This run uses the ASAP7 PDK with modified .lib files. The gates' delay, capacitance and power values were changed, so the results differ from those of the original ASAP7. The other PDK files (.lef, .gds, wire RC) are unchanged.

### src/rtl/gol_pkg.sv
`default_nettype none
// ============================================================================
// Module   : gol_pkg
// Purpose  : Shared constants and types for the Game-of-Life frame readout.
//            Holds the default grid geometry / word packing and the readout
//            FSM state encoding.
// Ports    : none (package)
// Revision : 1.0 - initial release
// ============================================================================
package gol_pkg;

  // Default grid geometry and output word packing.
  localparam int c_GRID_W = 16;
  localparam int c_GRID_H = 16;
  localparam int c_PACK   = 8;

  // Readout FSM states.
  typedef enum logic [1:0] {
    IDLE   = 2'd0,
    STREAM = 2'd1,
    FINISH = 2'd2
  } gol_state_t;

endpackage : gol_pkg
`default_nettype wire

### src/rtl/gol_popcount.sv
`default_nettype none
// ============================================================================
// Module   : gol_popcount
// Purpose  : Combinational population count of one packed output word.
// Ports    : i_data  [PACK-1:0]            - packed cell states
//            o_count [clog2(PACK+1)-1:0]   - number of set bits in i_data
// Revision : 1.0 - initial release
// ============================================================================
module gol_popcount
  import gol_pkg::*;
#(
  parameter int PACK = c_PACK
) (
  input  logic [PACK-1:0]              i_data,
  output logic [$clog2(PACK+1)-1:0]    o_count
);

  localparam int c_CNT_W = $clog2(PACK + 1);

  always_comb begin
    o_count = '0;
    for (int i = 0; i < PACK; i++) begin
      o_count = o_count + c_CNT_W'(i_data[i]);
    end
  end

endmodule : gol_popcount
`default_nettype wire

### src/rtl/gol_readout.sv
`default_nettype none
// ============================================================================
// Module   : gol_readout
// Purpose  : Captures a snapshot of the Game-of-Life grid on request and
//            streams it out row-major as PACK-cell words over a valid/ready
//            handshake, with frame/row markers and a live-cell total.
// Ports    : CLK         - clock, rising edge
//            reset_n     - asynchronous active-low reset
//            grid_state  - live state of all cells, bit r*GRID_W+c
//            start       - request to capture and stream one frame
//            busy        - frame is being streamed
//            out_data    - PACK cells, bit k = column word*PACK+k
//            out_valid   - out_data and markers valid
//            out_ready   - consumer accepts the current word
//            out_sof     - first word of frame
//            out_eol     - last word of a row
//            out_eof     - last word of frame
//            live_count  - live cells in the last completed frame
//            frame_done  - one-cycle pulse after the final handshake
// Revision : 1.0 - initial release
// ============================================================================
module gol_readout
  import gol_pkg::*;
#(
  parameter int GRID_W = c_GRID_W,
  parameter int GRID_H = c_GRID_H,
  parameter int PACK   = c_PACK
) (
  input  logic                                  CLK,
  input  logic                                  reset_n,
  input  logic [GRID_W*GRID_H-1:0]              grid_state,
  input  logic                                  start,
  output logic                                  busy,
  output logic [PACK-1:0]                       out_data,
  output logic                                  out_valid,
  input  logic                                  out_ready,
  output logic                                  out_sof,
  output logic                                  out_eol,
  output logic                                  out_eof,
  output logic [$clog2(GRID_W*GRID_H+1)-1:0]    live_count,
  output logic                                  frame_done
);

  // GRID_W must be a whole multiple of PACK so every row splits into
  // complete words.
  localparam int c_CELLS = GRID_W * GRID_H;
  localparam int c_WPR   = GRID_W / PACK;
  localparam int c_COL_W = (c_WPR  > 1) ? $clog2(c_WPR)  : 1;
  localparam int c_ROW_W = (GRID_H > 1) ? $clog2(GRID_H) : 1;
  localparam int c_IDX_W = (c_CELLS > 1) ? $clog2(c_CELLS) : 1;
  localparam int c_SUM_W = $clog2(c_CELLS + 1);
  localparam int c_CNT_W = $clog2(PACK + 1);

  gol_state_t               r_state;
  gol_state_t               w_state_nxt;

  logic [c_CELLS-1:0]       r_snap;
  logic [c_COL_W-1:0]       r_col;
  logic [c_ROW_W-1:0]       r_row;
  logic [c_SUM_W-1:0]       r_sum;
  logic [c_SUM_W-1:0]       r_live_count;

  logic                     w_streaming;
  logic                     w_handshake;
  logic                     w_last_col;
  logic                     w_last_row;
  logic                     w_capture;
  logic                     w_load_total;
  logic [c_IDX_W-1:0]       w_base;
  logic [PACK-1:0]          w_word;
  logic [c_CNT_W-1:0]       w_pop;

  // --------------------------------------------------------------------------
  // Word addressing: all outputs derive from registered indices and the
  // snapshot, so they are naturally stable while the consumer stalls.
  // --------------------------------------------------------------------------
  assign w_streaming = (r_state == STREAM);
  assign w_handshake = w_streaming & out_ready;
  assign w_last_col  = (r_col == c_COL_W'(c_WPR - 1));
  assign w_last_row  = (r_row == c_ROW_W'(GRID_H - 1));
  assign w_base      = c_IDX_W'(int'(r_row) * GRID_W + int'(r_col) * PACK);
  assign w_word      = r_snap[w_base +: PACK];

  assign out_data    = w_streaming ? w_word : '0;
  assign out_sof     = w_streaming & (r_col == '0) & (r_row == '0);
  assign out_eol     = w_streaming & w_last_col;
  assign out_eof     = w_streaming & w_last_col & w_last_row;
  assign live_count  = r_live_count;

  gol_popcount #(
    .PACK (PACK)
  ) u_popcount (
    .i_data  (w_word),
    .o_count (w_pop)
  );

  // --------------------------------------------------------------------------
  // FSM: state register
  // --------------------------------------------------------------------------
  always_ff @(posedge CLK or negedge reset_n) begin
    if (!reset_n) begin
      r_state <= IDLE;
    end else begin
      r_state <= w_state_nxt;
    end
  end

  // --------------------------------------------------------------------------
  // FSM: next state and control outputs
  // --------------------------------------------------------------------------
  always_comb begin
    w_state_nxt  = r_state;
    busy         = 1'b0;
    out_valid    = 1'b0;
    frame_done   = 1'b0;
    w_capture    = 1'b0;
    w_load_total = 1'b0;
    case (r_state)
      IDLE: begin
        if (start) begin
          w_capture   = 1'b1;
          w_state_nxt = STREAM;
        end
      end
      STREAM: begin
        busy      = 1'b1;
        out_valid = 1'b1;
        if (w_handshake && w_last_col && w_last_row) begin
          w_state_nxt = FINISH;
        end
      end
      FINISH: begin
        // start is deliberately not examined here.
        frame_done   = 1'b1;
        w_load_total = 1'b1;
        w_state_nxt  = IDLE;
      end
      default: begin
        w_state_nxt = IDLE;
      end
    endcase
  end

  // --------------------------------------------------------------------------
  // Datapath: snapshot, word indices, running count, published total.
  // The running count is sized for a full grid, so it cannot wrap.
  // --------------------------------------------------------------------------
  always_ff @(posedge CLK or negedge reset_n) begin
    if (!reset_n) begin
      r_snap       <= '0;
      r_col        <= '0;
      r_row        <= '0;
      r_sum        <= '0;
      r_live_count <= '0;
    end else begin
      if (w_capture) begin
        r_snap <= grid_state;
        r_col  <= '0;
        r_row  <= '0;
        r_sum  <= '0;
      end else if (w_handshake) begin
        r_sum <= r_sum + c_SUM_W'(w_pop);
        if (w_last_col) begin
          r_col <= '0;
          r_row <= w_last_row ? '0 : r_row + 1'b1;
        end else begin
          r_col <= r_col + 1'b1;
        end
      end
      if (w_load_total) begin
        r_live_count <= r_sum;
      end
    end
  end

endmodule : gol_readout
`default_nettype wire

### config.mk
export PLATFORM = asap7
export DESIGN_NAME = gol_readout
export DESIGN_NICKNAME = d
export VERILOG_FILES = /design/src/rtl/gol_pkg.sv /design/src/rtl/gol_popcount.sv /design/src/rtl/gol_readout.sv
export SDC_FILE = /design/constraint.sdc
export NUM_CORES = 1
export LEC_CHECK = 0
export ABC_AREA = 0
export BC_NLDM_LIB_FILES = /design/modified/asap7sc7p5t_AO_RVT_FF_nldm_211120.lib /design/modified/asap7sc7p5t_INVBUF_RVT_FF_nldm_220122.lib /design/modified/asap7sc7p5t_OA_RVT_FF_nldm_211120.lib /design/modified/asap7sc7p5t_SIMPLE_RVT_FF_nldm_211120.lib /design/modified/asap7sc7p5t_SEQ_RVT_FF_nldm_220123.lib
export BUFFER_PORTS_ARGS = -buffer_cell BUFx3_ASAP7_75t_R
export CORE_MARGIN = 2.5
export CORE_UTILIZATION = 55
export CORNER = BC
export CTS_CLUSTER_DIAMETER = 50
export DETAILED_ROUTE_END_ITERATION = 12
export PLACE_DENSITY = 0.77
export RECOVER_POWER = 25
export SLEW_MARGIN = 20
export SYNTH_ARGS = -nofsm -noshare
export SYNTH_HDL_FRONTEND = slang
export SYNTH_SLANG_ARGS = --single-unit
### constraint.sdc
# times in ps, capacitances in fF
create_clock -name CLK -period 1230 [get_ports CLK]
set_input_delay 61.5 -clock CLK [delete_from_list [all_inputs] [get_ports CLK]]
set_output_delay 61.5 -clock CLK [all_outputs]
set_load 2 [all_outputs]
### asap7_excerpts/config.mk
# Some lines of asap7/config.mk
# A value set with ?= is a default, which the design's own settings replace.
export DONT_USE_CELLS          = *x1p*_ASAP7* *xp*_ASAP7*
export DONT_USE_CELLS          += SDF* ICG*
export IO_PLACER_H             ?= M4
export IO_PLACER_V             ?= M5
export PLACE_DENSITY ?= 0.60
export MIN_ROUTING_LAYER       ?= M2
export MIN_CLK_ROUTING_LAYER   ?= M4
export MAX_ROUTING_LAYER       ?= M7
### asap7_excerpts/tech.lef
# Some lines of asap7/lef/asap7_tech_1x_201209.lef
LAYER M2
  TYPE ROUTING ;
  DIRECTION HORIZONTAL ;
  WIDTH 0.018 ;
  PITCH 0.045 0.036 ;
END M2
LAYER M3
  TYPE ROUTING ;
  DIRECTION VERTICAL ;
  PITCH 0.036 ;
  WIDTH 0.018 ;
END M3
LAYER M4
  TYPE ROUTING ;
  DIRECTION HORIZONTAL ;
  PITCH 0.048 ;
  WIDTH 0.024 ;
END M4
LAYER M5
  TYPE ROUTING ;
  DIRECTION VERTICAL ;
  PITCH 0.048 ;
  WIDTH 0.024 ;
END M5
LAYER M6
  TYPE ROUTING ;
  DIRECTION HORIZONTAL ;
  PITCH 0.064 ;
  WIDTH 0.032 ;
END M6
LAYER M7
  TYPE ROUTING ;
  DIRECTION VERTICAL ;
  PITCH 0.064 ;
  WIDTH 0.032 ;
  TYPE ROUTING ;
  DIRECTION VERTICAL ;
END M7
# Some lines of asap7/lef/asap7sc7p5t_28_R_1x_220121a.lef
SITE asap7sc7p5t
  CLASS CORE ;
  SIZE 0.054 BY 0.270 ;
END asap7sc7p5t
### asap7_excerpts/setRC.tcl
# Some lines of asap7/setRC.tcl
# kohm/um and fF/um, for estimates until the routed wires are extracted.
set_layer_rc -layer M2 -resistance 4.62311E-02 -capacitance 1.84542E-01
set_layer_rc -layer M3 -resistance 3.63251E-02 -capacitance 1.53955E-01
set_layer_rc -layer M4 -resistance 2.03083E-02 -capacitance 1.89434E-01
set_layer_rc -layer M5 -resistance 1.93005E-02 -capacitance 1.71593E-01
set_layer_rc -layer M6 -resistance 1.18619E-02 -capacitance 1.76146E-01
set_layer_rc -layer M7 -resistance 1.25311E-02 -capacitance 1.47030E-01
set_wire_rc -signal -resistance 3.23151E-02 -capacitance 1.73323E-01
set_wire_rc -clock -resistance 5.13971E-02 -capacitance 1.44549E-01
### asap7_excerpts/modified/cells.lib
/* Modified .lib (not the original ASAP7 values) */
/* Excerpt of the modified library that the flow read. Cells: for some kinds of gate, the type with
   the most total area after synthesis of the first run. It also covers part of the worst setup path
   after synthesis of the first run. Some of that path's arcs have their delay table, with only the
   index points near the path's slews and loads. Where several tables fit an arc's edges, the
   slowest sets its delay; tables that set no delay on this path are left out. Further tables are
   examples, with their first few index points only. Units and nominal conditions, the same in each
   file, are given once. Everything else is left out. */
/* /design/modified/asap7sc7p5t_AO_RVT_FF_nldm_211120.lib (modified) */
library (asap7sc7p5t_AO_RVT_FF_nldm_211120) {
  delay_model : table_lookup;
  capacitive_load_unit (1,ff);
  leakage_power_unit : "1pW";
  time_unit : "1ps";
  voltage_unit : "1V";
  input_threshold_pct_fall : 50;
  input_threshold_pct_rise : 50;
  nom_voltage : 0.77;
  output_threshold_pct_fall : 50;
  output_threshold_pct_rise : 50;
  slew_lower_threshold_pct_fall : 10;
  slew_lower_threshold_pct_rise : 10;
  slew_upper_threshold_pct_fall : 90;
  slew_upper_threshold_pct_rise : 90;
  lu_table_template (delay_template_7x7_x1) {
    variable_1 : input_net_transition;
    variable_2 : total_output_net_capacitance;
  }
  power_lut_template (power_template_7x7_x1) {
    variable_1 : input_transition_time;
    variable_2 : total_output_net_capacitance;
  }
  cell (AO21x1_ASAP7_75t_R) {
    area : 0.08748;
    leakage_power () {
      value : 100.058;
    }
    pin (Y) {
      direction : output;
      function : "(A1 * A2) + (B)";
      timing () {
        related_pin : "B";
        timing_sense : positive_unate;
        timing_type : combinational;
        when : "(!A1 * A2)";
        cell_fall (delay_template_7x7_x1) {
          index_1 ("10, 20");
          index_2 ("0.72, 1.44, 2.88");
          values ( \
            "28.6592, 32.548, 39.2785", \
            "32.377, 36.3043, 43.0755" \
          );
        }
      }
      internal_power () {
        related_pin : "B";
        when : "(!A1 * !A2)";
        rise_power (power_template_7x7_x1) {
          index_1 ("5, 10");
          index_2 ("0.72, 1.44");
          values ( \
            "0.161932, 0.16955", \
            "0.154157, 0.160425" \
          );
        }
      }
    }
    pin (A1) {
      direction : input;
      capacitance : 0.533207;
    }
    pin (A2) {
      direction : input;
      capacitance : 0.545389;
    }
    pin (B) {
      direction : input;
      capacitance : 0.545638;
    }
  }
}
/* /design/modified/asap7sc7p5t_INVBUF_RVT_FF_nldm_220122.lib (modified) */
library (asap7sc7p5t_INVBUF_RVT_FF_nldm_211120) {
  lu_table_template (delay_template_7x7_x1) {
    variable_1 : input_net_transition;
    variable_2 : total_output_net_capacitance;
  }
  cell (BUFx2_ASAP7_75t_R) {
    area : 0.0729;
    leakage_power () {
      value : 126.989;
    }
    pin (Y) {
      direction : output;
      function : "A";
      timing () {
        related_pin : "A";
        timing_sense : positive_unate;
        timing_type : combinational;
        cell_rise (delay_template_7x7_x1) {
          index_1 ("10, 20");
          index_2 ("1.44, 2.88");
          values ( \
            "24.2937, 28.1924", \
            "28.912, 32.7863" \
          );
        }
      }
    }
    pin (A) {
      direction : input;
      capacitance : 0.519338;
    }
  }
  cell (INVx1_ASAP7_75t_R) {
    area : 0.04374;
    leakage_power () {
      value : 46.6412;
    }
    pin (Y) {
      direction : output;
      function : "!A";
      timing () {
        related_pin : "A";
        timing_sense : negative_unate;
        timing_type : combinational;
        cell_rise (delay_template_7x7_x1) {
          index_1 ("20, 40, 80");
          index_2 ("1.44, 2.88, 5.76");
          values ( \
            "21.2605, 29.5767, 43.5673", \
            "28.3106, 39.4509, 56.3198", \
            "38.254, 53.1042, 75.8141" \
          );
        }
      }
    }
    pin (A) {
      direction : input;
      capacitance : 0.546973;
    }
  }
}
/* /design/modified/asap7sc7p5t_OA_RVT_FF_nldm_211120.lib (modified) */
library (asap7sc7p5t_OA_RVT_FF_nldm_211120) {
  lu_table_template (delay_template_7x7_x1) {
    variable_1 : input_net_transition;
    variable_2 : total_output_net_capacitance;
  }
  cell (OA211x2_ASAP7_75t_R) {
    area : 0.11664;
    leakage_power () {
      value : 214.246;
    }
    pin (Y) {
      direction : output;
      function : "(A1 * B * C) + (A2 * B * C)";
    }
    pin (A1) {
      direction : input;
      capacitance : 0.465403;
    }
    pin (A2) {
      direction : input;
      capacitance : 0.49056;
    }
    pin (B) {
      direction : input;
      capacitance : 0.375835;
    }
    pin (C) {
      direction : input;
      capacitance : 0.384644;
    }
  }
  cell (OAI22x1_ASAP7_75t_R) {
    area : 0.1458;
    pin (Y) {
      direction : output;
      function : "(!A1 * !A2) + (!B1 * !B2)";
      timing () {
        related_pin : "B2";
        timing_sense : negative_unate;
        timing_type : combinational;
        when : "(A1 * !A2 * !B1)";
        cell_fall (delay_template_7x7_x1) {
          index_1 ("5, 10, 20");
          index_2 ("0.72, 1.44");
          values ( \
            "13.0625, 15.8257", \
            "14.7337, 17.5721", \
            "17.091, 20.3877" \
          );
        }
      }
    }
    pin (A1) {
      direction : input;
      capacitance : 1.02997;
    }
    pin (A2) {
      direction : input;
      capacitance : 1.14826;
    }
    pin (B1) {
      direction : input;
      capacitance : 0.949775;
    }
    pin (B2) {
      direction : input;
      capacitance : 1.07436;
    }
  }
}
/* /design/modified/asap7sc7p5t_SIMPLE_RVT_FF_nldm_211120.lib (modified) */
library (asap7sc7p5t_SIMPLE_RVT_FF_nldm_250407) {
  lu_table_template (delay_template_7x7) {
    variable_1 : input_net_transition;
    variable_2 : total_output_net_capacitance;
  }
  power_lut_template (power_template_7x7) {
    variable_1 : input_transition_time;
    variable_2 : total_output_net_capacitance;
  }
  cell (AND2x2_ASAP7_75t_R) {
    area : 0.08748;
    cell_leakage_power : 128.859;
    leakage_power () {
      value : 128.859;
    }
    pin (Y) {
      direction : output;
      function : "(A * B)";
    }
    pin (A) {
      direction : input;
      capacitance : 0.463732;
    }
    pin (B) {
      direction : input;
      capacitance : 0.473149;
    }
  }
  cell (AND3x1_ASAP7_75t_R) {
    area : 0.08748;
    pin (Y) {
      direction : output;
      function : "(A * B * C)";
      timing () {
        related_pin : "A";
        timing_sense : positive_unate;
        timing_type : combinational;
        cell_rise (delay_template_7x7) {
          index_1 ("20, 40");
          index_2 ("0.72, 1.44");
          values ( \
            "25.0067, 28.2891", \
            "29.3073, 32.6227" \
          );
        }
      }
    }
    pin (A) {
      direction : input;
      capacitance : 0.535724;
    }
    pin (B) {
      direction : input;
      capacitance : 0.502207;
    }
    pin (C) {
      direction : input;
      capacitance : 0.529242;
    }
  }
  cell (FAx1_ASAP7_75t_R) {
    area : 0.20412;
    cell_leakage_power : 170.153;
    leakage_power () {
      value : 170.153;
    }
    pin (CON) {
      direction : output;
      function : "(!A * !B) + (!A * !CI) + (!B * !CI)";
      timing () {
        related_pin : "B";
        timing_sense : negative_unate;
        timing_type : combinational;
        when : "(!A * CI)";
        cell_rise (delay_template_7x7) {
          index_1 ("10, 20, 40");
          index_2 ("2.88, 5.76");
          values ( \
            "37.1759, 56.9952", \
            "41.2007, 61.1323", \
            "49.5682, 69.5701" \
          );
        }
      }
    }
    pin (SN) {
      direction : output;
      function : "(A * B * !CI) + (A * !B * CI) + (!A * B * CI) + (!A * !B * !CI)";
    }
    pin (A) {
      direction : input;
      capacitance : 1.81852;
    }
    pin (B) {
      direction : input;
      capacitance : 1.99536;
    }
    pin (CI) {
      direction : input;
      capacitance : 1.46965;
    }
  }
  cell (NAND2x1_ASAP7_75t_R) {
    area : 0.08748;
    cell_leakage_power : 86.8971;
    leakage_power () {
      value : 86.8971;
    }
    pin (Y) {
      direction : output;
      function : "(!A) + (!B)";
    }
    pin (A) {
      direction : input;
      capacitance : 0.981872;
    }
    pin (B) {
      direction : input;
      capacitance : 0.9833;
    }
  }
  cell (NAND3x1_ASAP7_75t_R) {
    area : 0.16038;
    pin (Y) {
      direction : output;
      function : "(!A) + (!B) + (!C)";
      timing () {
        related_pin : "B";
        timing_sense : negative_unate;
        timing_type : combinational;
        cell_rise (delay_template_7x7) {
          index_1 ("20, 40, 80");
          index_2 ("0.72, 1.44");
          values ( \
            "17.8336, 20.7419", \
            "23.7129, 27.4477", \
            "32.5375, 37.3235" \
          );
        }
      }
    }
    pin (A) {
      direction : input;
      capacitance : 1.29282;
    }
    pin (B) {
      direction : input;
      capacitance : 1.25758;
    }
    pin (C) {
      direction : input;
      capacitance : 1.2134;
    }
  }
  cell (NOR2x1_ASAP7_75t_R) {
    area : 0.08748;
    cell_leakage_power : 103.214;
    leakage_power () {
      value : 103.214;
    }
    pin (Y) {
      direction : output;
      function : "(!A * !B)";
      timing () {
        related_pin : "A";
        timing_sense : negative_unate;
        timing_type : combinational;
        cell_rise (delay_template_7x7) {
          index_1 ("5, 10, 20");
          index_2 ("0.72, 1.44, 2.88");
          values ( \
            "11.1204, 14.2165, 20.272", \
            "13.1178, 16.3128, 22.3986", \
            "15.6912, 19.5004, 26.2628" \
          );
        }
      }
      internal_power () {
        related_pin : "B";
        rise_power (power_template_7x7) {
          index_1 ("5, 10, 20");
          index_2 ("0.72, 1.44");
          values ( \
            "0.804232, 0.822818", \
            "0.783568, 0.798981", \
            "0.779917, 0.787737" \
          );
        }
      }
    }
    pin (A) {
      direction : input;
      capacitance : 0.893341;
    }
    pin (B) {
      direction : input;
      capacitance : 0.905436;
    }
  }
  cell (OR3x1_ASAP7_75t_R) {
    area : 0.08748;
    cell_leakage_power : 109.938;
    leakage_power () {
      value : 109.938;
    }
    pin (Y) {
      direction : output;
      function : "(A) + (B) + (C)";
      timing () {
        related_pin : "A";
        timing_sense : positive_unate;
        timing_type : combinational;
        cell_rise (delay_template_7x7) {
          index_1 ("5, 10");
          index_2 ("0.72, 1.44");
          values ( \
            "10.7844, 13.0314", \
            "12.3036, 14.5534" \
          );
        }
      }
    }
    pin (A) {
      direction : input;
      capacitance : 0.503345;
    }
    pin (B) {
      direction : input;
      capacitance : 0.472154;
    }
    pin (C) {
      direction : input;
      capacitance : 0.497626;
    }
  }
  cell (TIEHIx1_ASAP7_75t_R) {
    area : 0.04374;
    cell_leakage_power : 1.91996;
    leakage_power () {
      value : 1.91996;
    }
    pin (H) {
      direction : output;
      function : "1";
    }
  }
  cell (XNOR2x2_ASAP7_75t_R) {
    area : 0.16038;
    cell_leakage_power : 225.373;
    leakage_power () {
      value : 225.373;
    }
    pin (Y) {
      direction : output;
      function : "(A * B) + (!A * !B)";
      timing () {
        related_pin : "A";
        timing_sense : non_unate;
        timing_type : combinational;
        cell_rise (delay_template_7x7) {
          index_1 ("5, 10");
          index_2 ("1.44, 2.88");
          values ( \
            "21.9794, 24.3829", \
            "23.2041, 25.6133" \
          );
        }
      }
    }
    pin (A) {
      direction : input;
      capacitance : 0.85497;
    }
    pin (B) {
      direction : input;
      capacitance : 0.801329;
    }
  }
}
/* /design/modified/asap7sc7p5t_SEQ_RVT_FF_nldm_220123.lib (modified) */
library (asap7sc7p5t_SEQ_RVT_FF_nldm_220123) {
  lu_table_template (delay_template_7x7) {
    variable_1 : input_net_transition;
    variable_2 : total_output_net_capacitance;
  }
  power_lut_template (passive_power_template_7x1) {
    variable_1 : input_transition_time;
  }
  cell (DFFASRHQNx1_ASAP7_75t_R) {
    area : 0.37908;
    leakage_power () {
      value : 215.458;
    }
    pin (QN) {
      direction : output;
      function : "IQN";
      timing () {
        related_pin : "CLK";
        timing_sense : non_unate;
        timing_type : rising_edge;
        cell_fall (delay_template_7x7) {
          index_1 ("5, 10");
          index_2 ("0.72, 1.44, 2.88, 5.76");
          values ( \
            "54.7836, 60.6611, 70.1349, 84.5848", \
            "57.0819, 62.9668, 72.4417, 86.8873" \
          );
        }
      }
    }
    pin (CLK) {
      direction : input;
      capacitance : 0.342143;
      internal_power () {
        when : "(!D * !RESETN * !SETN * !QN)";
        rise_power (passive_power_template_7x1) {
          index_1 ("5, 10");
          values ( \
            "0.50175, 0.49449" \
          );
        }
      }
    }
    pin (D) {
      direction : input;
      capacitance : 0.423932;
    }
    pin (RESETN) {
      direction : input;
      capacitance : 0.545978;
    }
    pin (SETN) {
      direction : input;
      capacitance : 0.791833;
    }
    ff (IQN,IQNN) {
      clear : "!SETN";
      clocked_on : "CLK";
      next_state : "!D";
      preset : "!RESETN";
    }
  }
}
The following results are with the modified .lib, not the original.
; Word level (Yosys, flattened, before mapping)
; Cells that the tools add are included.
[totals]
elab_cells = 54
reg_bits = 281
output_inout_bits = 23
inputBits = 260
[op_classes]
n_mux = 17
n_bitwise = 6
n_eq_ne = 5
n_reduce_logical = 8
shift = 1
n_addsub = 11
[op_table]
columns = cell, n
row1 = $shiftx A256 B9 Y8, 1
row2 = $add A4 B1 Y4, 6
row3 = $mux W9, 2
row4 = $mux W4, 4
row5 = $add A9 B4 Y9, 1
row6 = $add A8 B4 Y8, 1
row7 = $mux W8, 1
row8 = $mux W1, 7
row9 = $and A1 B1 Y1, 5
row10 = $add A4 B1 Y4 const B, 1
row11 = $eq A4 B4 Y1 const B, 1
row12 = $logic_not A4 Y1, 1
row13 = $mux W2, 2
row14 = $pmux W2 S2, 1
row15 = $reduce_and A2 Y1, 2
row16 = $reduce_bool A2 Y1, 2
row17 = $add A1 B1 Y2, 1
row18 = $eq A2 B1 Y1 const B, 1
row19 = $eq A2 B2 Y1 const B, 1
row20 = $logic_and A1 B1 Y1, 2
row21 = $logic_not A2 Y1, 1
row22 = $ne A2 B1 Y1 const B, 1
row23 = $ne A2 B2 Y1 const B, 1
row24 = $add A1 B1 Y1 const B, 1
row25 = $not A1 Y1, 1

; Longest topological paths before layout
; Gate-level depths: netlist of the first run.
[logic_depth]
ltp_word = 12
depth_mapped = 23
mapped_depth_nobuf = 19

; By module
; A second synthesis of the first run with hierarchy kept.
[unflattened]
hier_cells = 1462
hier_area_um2 = 211.002
[by_module_without_submodules]
columns = mod, cells_each, area_each_um2, n_inst, seq_area_each_um2
row1 = gol_readout, 1440, 208.713, 1, 106.521
row2 = gol_popcount, 22, 2.289, 1, 0.000

; Worst setup path before layout of the first run
; No wires, ideal clock.
[synth_timing]
path_kind = register -> register
startpoint = register r_col
endpoint = register r_sum[2]
path_slack_ps = 333.3
setup_time_ps = 22.2
n_path_buf = 7
stages_incl_launch_ff = 23
t_arrival_ps = 874.4
synth_period_minus_slack_ps = 896.7
required_ps = 1207.8
path_cell_list = DFFASRHQNx1 -> BUFx12f -> BUFx4f -> BUFx3 -> BUFx3 -> BUFx3 -> BUFx3 -> OA211x2 -> OA211x2 -> AO21x1 -> AO21x1 -> FAx1 -> INVx1 -> FAx1 -> INVx1 -> AND3x1 -> OAI22x1 -> NAND3x1 -> AO22x1 -> FAx1 -> NAND2x1 -> OA211x2 -> BUFx2
[synth_between]
elab_chain_cells = 12
[synth_rtl]
columns = element, line_no
row1 = "start, declared", gol_readout.sv:58  ; logic [c_COL_W-1:0] r_col;
row2 = "start signal, assigned", gol_readout.sv:167  ; r_col <= r_col + 1'b1;
row3 = $add A8 B4 Y8 (*), gol_readout.sv:81  ; assign w_base = c_IDX_W'(int'(r_row) * GRID_W + int'(r_col) * PACK);
row4 = $shiftx A256 B9 Y8 (*), gol_readout.sv:82  ; assign w_word = r_snap[w_base +: PACK];
row5 = $add A1 B1 Y2, gol_popcount.sv:23  ; o_count = o_count + c_CNT_W'(i_data[i]);
row6 = $add A4 B1 Y4 (5 in series), gol_popcount.sv:23
row7 = $add A4 B1 Y4 (*), gol_popcount.sv:23
row8 = $add A9 B4 Y9 (*), gol_readout.sv:162  ; r_sum <= r_sum + c_SUM_W'(w_pop);
row9 = $mux W9 (*), gol_readout.sv:161  ; end else if (w_handshake) begin
row10 = $mux W9 (*), gol_readout.sv:156  ; if (w_capture) begin
row11 = "end signal, assigned", gol_readout.sv:162
row12 = "end, declared", gol_readout.sv:60  ; logic [c_SUM_W-1:0] r_sum;
; Every way passes the cells marked *; elsewhere a longest branch is shown, timed or not. The select of a mux whose other input is x is not followed.
; A chain may end at the register's enable or synchronous reset.

; Worst setup path in the final report of the first run
[layout_timing]
startpoint = register r_row[0]
endpoint = register r_sum[2]
[layout_between]
elab_chain_cells = 12
[layout_rtl]
columns = element, line_no
row1 = "start, declared", gol_readout.sv:59  ; logic [c_ROW_W-1:0] r_row;
row2 = "start signal, assigned", gol_readout.sv:165  ; r_row <= w_last_row ? '0 : r_row + 1'b1;
row3 = $add A8 B4 Y8 (*), gol_readout.sv:81
row4 = $shiftx A256 B9 Y8 (*), gol_readout.sv:82
row5 = $add A1 B1 Y2, gol_popcount.sv:23
row6 = $add A4 B1 Y4 (5 in series), gol_popcount.sv:23
row7 = $add A4 B1 Y4 (*), gol_popcount.sv:23
row8 = $add A9 B4 Y9 (*), gol_readout.sv:162
row9 = $mux W9 (*), gol_readout.sv:161
row10 = $mux W9 (*), gol_readout.sv:156
; Marked as above.

; Cells and area after synthesis of the first run, for the excerpt's cell types
[synth_cell_usage]
columns = cell_type, n, total_area_um2
row1 = DFFASRHQNx1, 281, 106.521
row2 = AO21x1, 298, 26.069
row3 = NOR2x1, 169, 14.784
row4 = AND2x2, 131, 11.460
row5 = OA211x2, 94, 10.964
row6 = NAND2x1, 122, 10.673
row7 = BUFx2, 96, 6.998
row8 = INVx1, 145, 6.342
row9 = AND3x1, 25, 2.187
row10 = OR3x1, 16, 1.400
row11 = FAx1, 5, 1.021
row12 = XNOR2x2, 4, 0.642
row13 = NAND3x1, 1, 0.160
row14 = OAI22x1, 1, 0.146
row15 = TIEHIx1, 1, 0.044
row16 = types not in the excerpt (28), 129, 16.796
row17 = all cells, 1518, 216.207

; Slew, load and delay along the worst setup path after synthesis of the first run
; No wires, ideal clock.
[synth_launch]
path_kind = register -> register
launch_clock_arrival_ps = 0.0
[synth_path_arcs]
columns = cell_type, pins, edges, in_slew_ps, fanout, output_load_fF, arc_delay_ps
row1 = DFFASRHQNx1, CLK to QN, rise to fall, 0.0, 1, 2.34, 64.3
row2 = BUFx12f, A to Y, fall to fall, 35.9, 10, 13.24, 38.2
row3 = BUFx4f, A to Y, fall to fall, 18.8, 10, 6.19, 33.2
row4 = BUFx3, A to Y, fall to fall, 19.1, 10, 6.10, 35.8
row5 = BUFx3, A to Y, fall to fall, 22.9, 10, 6.59, 38.2
row6 = BUFx3, A to Y, fall to fall, 24.4, 10, 7.35, 39.9
row7 = BUFx3, A to Y, fall to fall, 26.5, 10, 7.85, 41.4
row8 = OA211x2, C to Y, fall to fall, 27.9, 1, 0.47, 60.0
row9 = OA211x2, A1 to Y, fall to fall, 16.2, 1, 0.55, 42.1
row10 = AO21x1, B to Y, fall to fall, 18.0, 1, 0.55, 30.7
row11 = AO21x1, A2 to Y, fall to fall, 12.4, 2, 2.45, 36.2
row12 = FAx1, B to CON, fall to rise, 27.8, 6, 3.76, 50.6
row13 = FAx1, CON to SN, rise to fall, 82.3, 1, 0.55, 21.5
row14 = INVx1, A to Y, fall to rise, 34.5, 1, 1.82, 29.1
row15 = FAx1, A to CON, rise to fall, 35.7, 5, 2.84, 34.9
row16 = INVx1, A to Y, fall to rise, 52.4, 2, 1.52, 32.1
row17 = AND3x1, A to Y, rise to rise, 39.1, 1, 1.07, 30.7
row18 = OAI22x1, B2 to Y, rise to fall, 15.5, 1, 1.22, 18.1
row19 = NAND3x1, B to Y, fall to rise, 33.4, 2, 0.96, 22.9
row20 = AO22x1, B2 to Y, rise to rise, 23.5, 1, 1.99, 42.8
row21 = FAx1, B to SN, rise to fall, 29.8, 1, 0.95, 48.3
row22 = NAND2x1, A to Y, fall to rise, 45.8, 1, 0.38, 20.3
row23 = OA211x2, B to Y, rise to rise, 20.2, 1, 0.52, 39.1
row24 = BUFx2, A to Y, rise to rise, 15.7, 1, 0.42, 24.2
[synth_path_end]
t_arrival_ps = 874.4
required_ps = 1207.8
path_slack_ps = 333.3

The following results are with the modified .lib, not the original.
==> results of run 1 <==
[sequential cells by signal, indices dropped and copies added (netlist names)]
name,count
r_snap,256
live_count,9
r_row,4
r_sum,9
r_state,2
r_col,1
[synthesized netlist by cell type (all sizes together) (12+ instances only)]
| cell | count |
|---|---|
| AO21 | 299 |
| DFFASRHQN | 281 |
| NOR2 | 169 |
| INV | 146 |
| AND2 | 133 |
| NAND2 | 122 |
| BUF | 115 |
| OA211 | 94 |
| OA21 | 32 |
| AND3 | 26 |
| OR3 | 16 |
| OAI21 | 12 |
| OR4 | 12 |
[kinds of logic (layout without fill, tap and decap cells)]
kind of cell	count (synthesis)	count (layout)	synth area share
simple gates	493	493	0.203
other cells	1	281	0.000202
buf+inv	261	1165	0.0749
xor+xnor	7	7	0.00519
compound gates	470	470	0.219
fa+ha+maj	5	5	0.00472
flops	281	281	0.493
[path summary, 6_finish.rpt]
check / start / slack (ps) / cells after the start / to
setup / recovery: r_row[0] / 160 / 18 / r_sum[2]
min in group asynchronous: reset_n / 40 / 4 / live_count[4]
hold / removal: out_ready / 10 / 5 / r_row[3]
hold reg to reg: r_snap[140] / 83 / 2 / r_snap[140]
setup reg to reg: r_row[0] / 160 / 18 / r_sum[2]
max in group asynchronous: reset_n / 928 / 5 / r_snap[101]
[layout make-up]
type / instances / area (um^2)
Sequential cell: 281 / 107
Multi-Input combinational cell: 975 / 93.6
Fill cell: 1614 / 77.1
Timing Repair Buffer: 960 / 76.1
Tie cell: 281 / 12.3
Clock buffer: 53 / 7.51
Inverter: 146 / 6.49
Tap cell: 144 / 4.20
Clock inverter: 6 / 0.379
[per-layer routing]
metal | global-route usage | up-vias | share of wire
M6 | 0 | 0 | 0.00058
M3 | 0.229 | 1812 | 0.49
M4 | 0.0534 | 257 | 0.16
M7 | 0 | - | 0
M5 | 0.0457 | 8 | 0.053
M1 | - | 7041 | -
M2 | 0.256 | 10500 | 0.30
[power by group]
| part | switching, uW | internal [uW] |
|---|---|---|
| clock network | 103 | 224 |
| logic | 657 | 935 |
| registers | 110 | 851 |
[critical path, stage by stage, from the launching register on]
cell and delay [ps]:
DFFASRHQNx1 130, INVx1 131, AND2x2 86, AO32x1 74, NOR3x1 25, OA31x2 63
XNOR2x2 34, FAx1 71, FAx1 86, INVx1 31, FAx1 39, INVx1 36
AND3x1 32, OAI22x1 19, NAND3x1 25, AO22x1 44, FAx1 50, NAND2x1 21
OA211x2 40
[stage by stage]
stage               std cells  total power [uW]
CTS                      2616              2810
finish                   2846              2880
floorplan                1798              2200
detailed placement       2120              2330
global placement         2120              2310
global route             2846              2950
[repair_timing]
action | in CTS | in global routing
hold endpoints to repair | 388 | 155
hold buffers | 437 | 221
setup endpoints to repair | 0 | 0
==> summary.txt, run 1 <==
Outcome = finished, violations left
Failing checks = max-slew violations
Number of design rule violations left after detail routing = 0
Fraction of layout instances using a drive strength above 1 = 0.484
First-pass GRT wire length = 9.31 mm
Setup TNS = 0 ps
Crit. End Element = register
Portion of the post-synthesis area used by sequential elements = 0.493
Sum of M3 wire segment lengths after detailed routing = 3.37 mm
First-pass detailed-route iteration total = 4
Transition time at the pin with the least slew margin = 369 ps
Syn Inst Count = 1,518
Top fanout value on the critical path = 24
Leading cell types in the layout, fill and taps excluded = 668 x BUFx2, 298 x AO21x1, 287 x BUFx3
Core Footprint = 384 um^2
Area of the die = 616 um^2
Total count of hold-check failures in the final report = 0
Signal arrival time at the worst endpoint = 1173 ps
Highest clock rate = 935 MHz
Reg clk slew, reported paths = 19 ps
Final Instance Area = 307 um^2
Number of global-route vias before repair = 16,700
Area overhead of the layout relative to synthesis = 42.0%
P per Cell Area = 9380 nW/um^2
Leakage dissipation = 0.228 uW
Path class of the lowest-slack min-delay path = in2reg
Placed Area = 249 um^2
Routed wl M4 = 1.08 mm
Area leader, netlist = DFFASRHQNx1
Share of the synthesized area in the top cell type = 0.493
Worst setup slack after layout = 160 ps
RSZ-0062 raised after global routing = no
Area contributors post-synth = DFFASRHQNx1 49%, AO21x1 12%, NOR2x1 6.8%, AND2x2 5.3%, OA211x2 5.1%
Via density per instance = 6.90
Worst slew margin = -0.152
Floorplan die width = 24.8 um
Worst hold margin = 9.81 ps
H-tree levels = 2
GPL Wtd Cong = 0.571
Clock Tree Root = BUFx4
YS warnings = 1
Min cycle time layout = 1070 ps
CP startpoint kind = register
Top flip-flop cell by instance count after synthesis = DFFASRHQNx1
Fin. max-slew vios = 82
Clk_skew = 9.22 ps
Post-layout nets = 2,944
Worst setup slack after placement = 172 ps
Maximum count of clock buffers along a single path = 3
Routed wire length per instance = 2.41 um
Total of endpoints with negative setup slack in the final report = 0
Post-synthesis async set-or-reset flop share = 1.00
Number of placed I/O pins = 283
Peak supply drop = 8200 uV
Max-capacitance violation count = 0
Setup CP Type = reg2reg
Final clock period utilization by the worst path = 0.870
Initial DRC Count = 671
Buffers on Ports = 282
Via total after detailed routing = 19,600
Clock latency reported for the late side of the worst-skew pair = 130 ps
Final wirelength = 6.85 mm
Number of distinct library cell variants in the gate-level netlist after synthesis = 43
Antenna diode count = 0
Postcts setup bufs = 0
Number of clock buffers inserted by TritonCTS = 34
Post-synth design cell area = 216 um^2
CTS tree = done
Pin count of the biggest net entering global routing = 125
Detailed Place HPWL = 4.29 mm
Most frequent standard cell in the layout excluding fill and tap cells = BUFx2
Starting Density = 0.563
Sum of overflow across all layers after global routing = 0
GRT Util Overall = 0.118
DRT M2 WL = 2.03 mm
Site row count = 72
Critical Path RT = 1333 ps
Final design utilization = 0.799
Syn avg cell area = 0.142 um^2
Final ANT Viol Nets = 0
Y dimension of the die = 24.8 um
Number of synthesized register bits = 281
CTS sink count = 281
Power figures use the tool's default switching activity.
==> inputs of run 2 (changes only) <==
CORE_ASPECT_RATIO = 0.8   (was not set)
The following results are with the modified .lib, not the original.
==> summary.txt, run 2 (synthesized netlist as in run 1, its figures left out) <==
Outcome = finished, violations left
Failing checks = max-slew violations
Fraction of layout instances using a drive strength above 1 = 0.420 (-0.0637)
GPL Wtd Cong = 0.582 (+1.9%)
First-pass GRT wire length = 9.33 mm (+0.23%)
Flip-flop count of the largest register, all copies and words added = 256 (unchanged)
Detailed Place HPWL = 4.34 mm (+1.0%)
Sum of M3 wire segment lengths after detailed routing = 2.89 mm (-14%)
Number of global-route vias before repair = 16,200 (-2.9%)
First-pass detailed-route iteration total = 4 (unchanged)
Y dimension of the die = 22.7 um (-8.4%)
Routed wl M4 = 1.05 mm (-3.1%)
Worst hold margin = 4.42 ps (-5.38 ps)
Final clock period utilization by the worst path = 0.923 (+0.0532)
Fin. max-slew vios = 81 (-1.2%)
DRT M2 WL = 2.00 mm (-1.8%)
Setup TNS = 0 ps (unchanged)
Pin count of the biggest net entering global routing = 136 (+8.8%)
Reg2Reg Depth = 18 (unchanged)
Final ANT Viol Nets = 0 (unchanged)
Number of standard cells in the final layout excluding fillers = 2,533 (-11%)
Clock latency reported for the late side of the worst-skew pair = 111 ps (-19 ps)
Worst-path cell with the longest stage delay = INVx1
Max-capacitance violation count = 0 (unchanged)
Via total after detailed routing = 18,000 (-8.6%)
Critical path cell sequence = INVx1, OA211x2, OAI21x1, AO221x1, OA31x2, XNOR2x2, FAx1, FAx1, INVx1, FAx1, INVx1, AND3x1, OAI22x1, NAND3x1, AO22x1, FAx1, NAND2x1, OA211x2
Total of endpoints with negative setup slack in the final report = 0 (unchanged)
RSZ-0062 raised after global routing = no
H-tree levels = 1 (-1)
Leakage dissipation = 0.207 uW (-9.2%)
Post-layout nets = 2,662 (-9.6%)
CTS sink count = 281 (unchanged)
Core Footprint = 382 um^2 (-0.67%)
Antenna diode count = 0 (unchanged)
Total count of hold-check failures in the final report = 0 (unchanged)
Reg clk slew, reported paths = 20 ps (about the same)
Largest Register = r_snap
Clock Tree Root = BUFx8
Peak supply drop = 6470 uV (-21%)
GRT Util Overall = 0.119 (+0.000601)
Path class of the lowest-slack min-delay path = in2reg
Number of placed I/O pins = 283 (unchanged)
Number of clock buffers inserted by TritonCTS = 15 (-56%)
Leading cell types in the layout, fill and taps excluded = 402 x BUFx2, 298 x AO21x1, 290 x BUFx3
Area overhead of the layout relative to synthesis = 31.5%
Site row count = 64 (-11%)
Filler cell count = 1,795 (+11%)
Worst slew margin = -0.0904 (+0.0612)
Postcts setup bufs = 0 (unchanged)
Sum of overflow across all layers after global routing = 0 (unchanged)
Maximum count of clock buffers along a single path = 3 (unchanged)
Final wirelength = 6.30 mm (-8.1%)
Number of design rule violations left after detail routing = 0 (unchanged)
Setup slack, reg-to-reg = 95 ps (-65 ps)
Signal arrival time at the worst endpoint = 1223 ps (+50 ps)
Endpoint with the worst hold slack = r_snap[216]
Crit. End Element = register
DP Cell Count = 2,107 (-0.61%)
Setup CP Type = reg2reg
Initial DRC Count = 598 (-11%)
Buffers on Ports = 282 (unchanged)
Area of the die = 618 um^2 (+0.21%)
CP startpoint kind = register
Startpoint of the most critical hold path = grid_state[216]
Via density per instance = 7.09 (+2.7%)
Number of stages on the worst hold path = 3 (-2)
Most common cell on crit path = FAx1
Transition time at the pin with the least slew margin = 349 ps (-19.6 ps)
Reg-to-reg critical path startpoint = r_row[1]
Highest clock rate = 881 MHz (-5.8%)
CTS tree = done
Min cycle time layout = 1135 ps (+65.4 ps)
Clk_skew = 8.62 ps (-0.600 ps)
Endpoint of the lowest-slack register-to-register path = r_sum[2]
Register Area = 107 um^2 (unchanged)
Most frequent standard cell in the layout excluding fill and tap cells = BUFx2
Top fanout value on the critical path = 24 (unchanged)
Combined area of the multi-input logic cells = 93.6 um^2 (unchanged)
Largest incremental delay on the critical path = 152 ps (+20 ps)
P per Cell Area = 9350 nW/um^2 (-0.34%)
Routed wire length per instance = 2.49 um (+3.3%)
Starting Density = 0.567 (+0.00378)
Floorplan die width = 27.2 um (+9.4%)
Final design utilization = 0.745 (-0.0544)
Critical Path RT = 1318 ps (-15 ps)
run 2: cell count changes in the layout (fill, tap and decap cells not counted), moves of 3 or more:
| cell | previous run | this run |
|---|---|---|
| BUFx5 | 10 | 4 |
| BUFx2 | 668 | 402 |
| INVx2 | 4 | 0 |
| BUFx3 | 287 | 290 |
| BUFx4 | 6 | 1 |
| BUFx16f | 6 | 14 |
| BUFx8 | 30 | 3 |
run 2: worst max-delay path by stage:
stage	from	end	slack (ps)
3_5_place_dp	r_row[1]	r_sum[2]	115
5_1_grt	r_row[1]	r_sum[2]	52
3_3_place_gp	r_row[1]	r_sum[2]	148
4_1_cts	r_row[1]	r_sum[2]	111
2_1_floorplan	r_col	r_sum[2]	333
6_report	r_row[1]	r_sum[2]	95
run 2: through the flow:
step	instance area, um^2	setup slack [ps]	power [uW]
after floorplan	228	333	2200
after global placement	249	148	2310
after detailed placement	249	115	2330
after CTS	284	111	2630
after global routing	284	51.9	2730
final	284	94.9	2660
run 2: cell type report:
type / instances / share of cell area
multi-input cells: 975 / 0.329
clock buffers: 23 / 0.0199
repair buffers: 697 / 0.196
tie cells: 281 / 0.0432
inverters: 146 / 0.0228
flip-flops and latches: 281 / 0.375
clock inverters: 2 / 0.000513
well taps: 128 / 0.0131
run 2: what timing repair did:
| item | 4_1_cts | 5_1_grt |
|---|---|---|
| endpoints found under the hold margin | 339 | 0 |
| hold buffers | 399 | 0 |
| endpoints found under the setup margin | 0 | 0 |
run 2: critical path, delay by kind of cell (launching register included):
kind	cells	cell delay, ps
xor+xnor	1	33
flops	1	149
fa+ha+maj	4	246
simple gates	3	80
compound gates	7	378
buf+inv	3	218
run 2: routing by layer:
layer  GRT usage  part of all wire  vias to the layer above
M5        0.0361             0.057                        4
M2         0.270              0.32                     9617
M3         0.230              0.46                     1657
M4        0.0480              0.17                      211
M6             0                 0                        0
M1             -                 -                     6462
M7             0                 0                        -
run 2: power breakdown:
part	switching (uW)	leakage (uW)	internal, uW
clock network	93.6	0.00822	188
logic	626	0.162	795
registers	106	0.0360	849
total	826	0.207	1830
==> inputs of run 3 (changes only) <==
==> constraint.sdc (replaced) <==
# times in ps, capacitances in fF
create_clock -name CLK -period 1230 [get_ports CLK]
set_input_delay 246 -clock CLK [delete_from_list [all_inputs] [get_ports CLK]]
set_output_delay 246 -clock CLK [all_outputs]
set_load 2 [all_outputs]
The following results are with the modified .lib, not the original.
==> summary.txt, run 3 (synthesized netlist as in run 1, its figures left out) <==
Total of endpoints with negative setup slack in the final report = 0 (unchanged)
Worst hold margin = 82.0 ps (+77.6 ps)
Number of stages on the worst hold path = 2 (-1)
First-pass detailed-route iteration total = 4 (unchanged)
Leading cell types in the layout, fill and taps excluded = 298 x AO21x1, 286 x BUFx3, 281 x DFFASRHQNx1, 281 x TIEHIx1, 169 x NOR2x1
Transition time at the pin with the least slew margin = 362 ps (+13.3 ps)
Y dimension of the die = 22.7 um (unchanged)
Largest incremental delay on the critical path = 150 ps (-2 ps)
CP startpoint kind = register
Outcome = finished, violations left
Final clock period utilization by the worst path = 0.913 (-0.0102)
Number of instances resized during post-cts repair = 0
Floorplan die width = 27.2 um (unchanged)
Signal arrival time at the worst endpoint = 1214 ps (-10 ps)
Leakage dissipation = 0.180 uW (-13%)
Setup slack, reg-to-reg = 107 ps (+13 ps)
Sum of overflow across all layers after global routing = 0 (unchanged)
Reg power frac = 0.367 (+0.008)
Critical path cell sequence = INVx1, OA211x2, OAI21x1, AO221x1, OA31x2, XNOR2x2, FAx1, FAx1, INVx1, FAx1, INVx1, AND3x1, OAI22x1, NAND3x1, AO22x1, FAx1, NAND2x1, OA211x2
Startpoint of the most critical hold path = r_snap[166]
Reg2Reg Depth = 18 (unchanged)
Via total after detailed routing = 16,000 (-11%)
Path class of the lowest-slack min-delay path = reg2reg
Crit. End Element = register
Total count of hold-check failures in the final report = 0 (unchanged)
Endpoint of the lowest-slack register-to-register path = r_sum[2]
Initial DRC Count = 548 (-8.4%)
Final wirelength = 5.80 mm (-8.0%)
Postcts setup bufs = 0 (unchanged)
Peak supply drop = 6380 uV (-1.4%)
Buffers on Ports = 282 (unchanged)
Failing checks = max-slew violations
GRT Util Overall = 0.108 (-0.0109)
Maximum count of clock buffers along a single path = 3 (unchanged)
Worst slew margin = -0.132 (-0.0415)
Highest clock rate = 891 MHz (+1.1%)
Area of the die = 618 um^2 (unchanged)
Internal Power = 1780 uW (-2.6%)
H-tree levels = 1 (unchanged)
Most common cell on crit path = FAx1
Post-layout nets = 2,260 (-15%)
Number of placed I/O pins = 283 (unchanged)
Min cycle time layout = 1123 ps (-12.5 ps)
Pin count of the biggest net entering global routing = 134 (-1.5%)
Routed wire length per instance = 2.72 um (+9.4%)
Fraction of layout instances using a drive strength above 1 = 0.304 (-0.117)
Largest Register = r_snap
Design Power = 2600 uW (-2.2%)
Via density per instance = 7.49 (+5.8%)
GPL Wtd Cong = 0.587 (+0.91%)
First-pass GRT wire length = 8.33 mm (-11%)
Filler cell count = 2,071 (+15%)
Number of design rule violations left after detail routing = 0 (unchanged)
Worst-path cell with the longest stage delay = INVx1
Flip-flop count of the largest register, all copies and words added = 256 (unchanged)
RSZ-0062 raised after global routing = no
Most frequent standard cell in the layout excluding fill and tap cells = AO21x1
Worst setup slack after placement = 124 ps (+8.78 ps)
Worst setup slack after layout = 107 ps (+12.5 ps)
CTS sink count = 281 (unchanged)
Clock Tree Root = BUFx8
Area overhead of the layout relative to synthesis = 17.7%
Clock latency reported for the late side of the worst-skew pair = 116 ps (+5 ps)
Count of hold-fix buffers inserted at cts = 0 (-100%)
Fin. max-slew vios = 85 (+4.9%)
Top fanout value on the critical path = 24 (unchanged)
Antenna diode count = 0 (unchanged)
Max-capacitance violation count = 0 (unchanged)
Clk_skew = 12.4 ps (+3.80 ps)
Final design utilization = 0.667 (-0.0782)
Critical Path RT = 1321 ps (+3 ps)
Combinational fraction of design power = 0.531 (-0.004)
Endpoint with the worst hold slack = r_snap[166]
Final ANT Viol Nets = 0 (unchanged)
Starting Density = 0.567 (unchanged)
Reg-to-reg critical path startpoint = r_row[1]
Site row count = 64 (unchanged)
CTS tree = done
Reg clk slew, reported paths = 22 ps (+2 ps)
Net load switching power = 815 uW (-1.3%)
Number of global-route vias before repair = 13,700 (-16%)
Number of clock buffers inserted by TritonCTS = 15 (unchanged)
Clock power frac = 0.102 (-0.004)
Net switching fraction of the power = 0.314 (+0.00296)
Setup TNS = 0 ps (unchanged)
Setup CP Type = reg2reg
P per Cell Area = 10,200 nW/um^2 (+9.3%)
Core Footprint = 382 um^2 (unchanged)
Detailed Place HPWL = 4.31 mm (-0.62%)
## run 3: cell count changes in the layout (fill, tap and decap cells not counted), moves of 2 or more
cell     previous run  this run
BUFx16f            14        12
BUFx2             402         3
BUFx3             290       286
BUFx5               4         0
BUFx6f              4         7
INVx2               0         3
INVx3               2         0
## run 3: per-stage QoR
| stage | instance area (um^2) | std cells |
|---|---|---|
| floorplan | 228 | 1798 |
| global placement | 249 | 2106 |
| detailed placement | 249 | 2106 |
| CTS | 255 | 2130 |
| global route | 254 | 2130 |
| finish | 254 | 2130 |
## run 3: power by group through the flow
stage / combinational, uW / sequential, uW / clock, uW
3_3_place_gp: 1340 / 967 / 0
4_1_cts: 1370 / 953 / 266
5_1_grt: 1430 / 960 / 276
2_1_floorplan: 1260 / 941 / 0
3_5_place_dp: 1360 / 968 / 0
6_report: 1380 / 954 / 265
## run 3: worst max path at each step
stage | slack, ps | start | to | depth (start not counted)
2_1_floorplan | 333 | r_col | r_sum[2] | 22
3_3_place_gp | 156 | r_row[1] | r_sum[2] | 18
3_5_place_dp | 124 | r_row[1] | r_sum[2] | 18
4_1_cts | 118 | r_row[1] | r_sum[2] | 18
5_1_grt | 74 | r_row[1] | r_sum[2] | 18
6_report | 107 | r_row[1] | r_sum[2] | 18
## run 3: worst max-delay path, delay by kind of cell, from the launching register on
kind	cells	cell delay, ps
flip-flops	1	143
buffers and inverters	3	218
XOR/XNOR	1	34
adder cells (fa/ha/maj)	4	244
AND/OR/NAND/NOR	3	81
AO/OA/AOI/OAI	7	375
## run 3: routing by layer
metal  up-vias  wire length [um]  global-route usage
M6           0                 0                   0
M7           -                 0                   0
M5           8               439              0.0458
M1        5657                 -                   -
M4         224               990              0.0553
M3        1383              2420               0.185
M2        8691              1950               0.251
## run 3: cell type report
type	instances	area (um^2)	share of cell area
sequential	281	107	0.419
multi-input combinational	975	93.6	0.368
timing repair buffer	295	26.2	0.103
tie	281	12.3	0.0483
inverter	146	6.49	0.0255
clock buffer	18	4.91	0.0193
tap	128	3.73	0.0147
clock inverter	6	0.700	0.00275
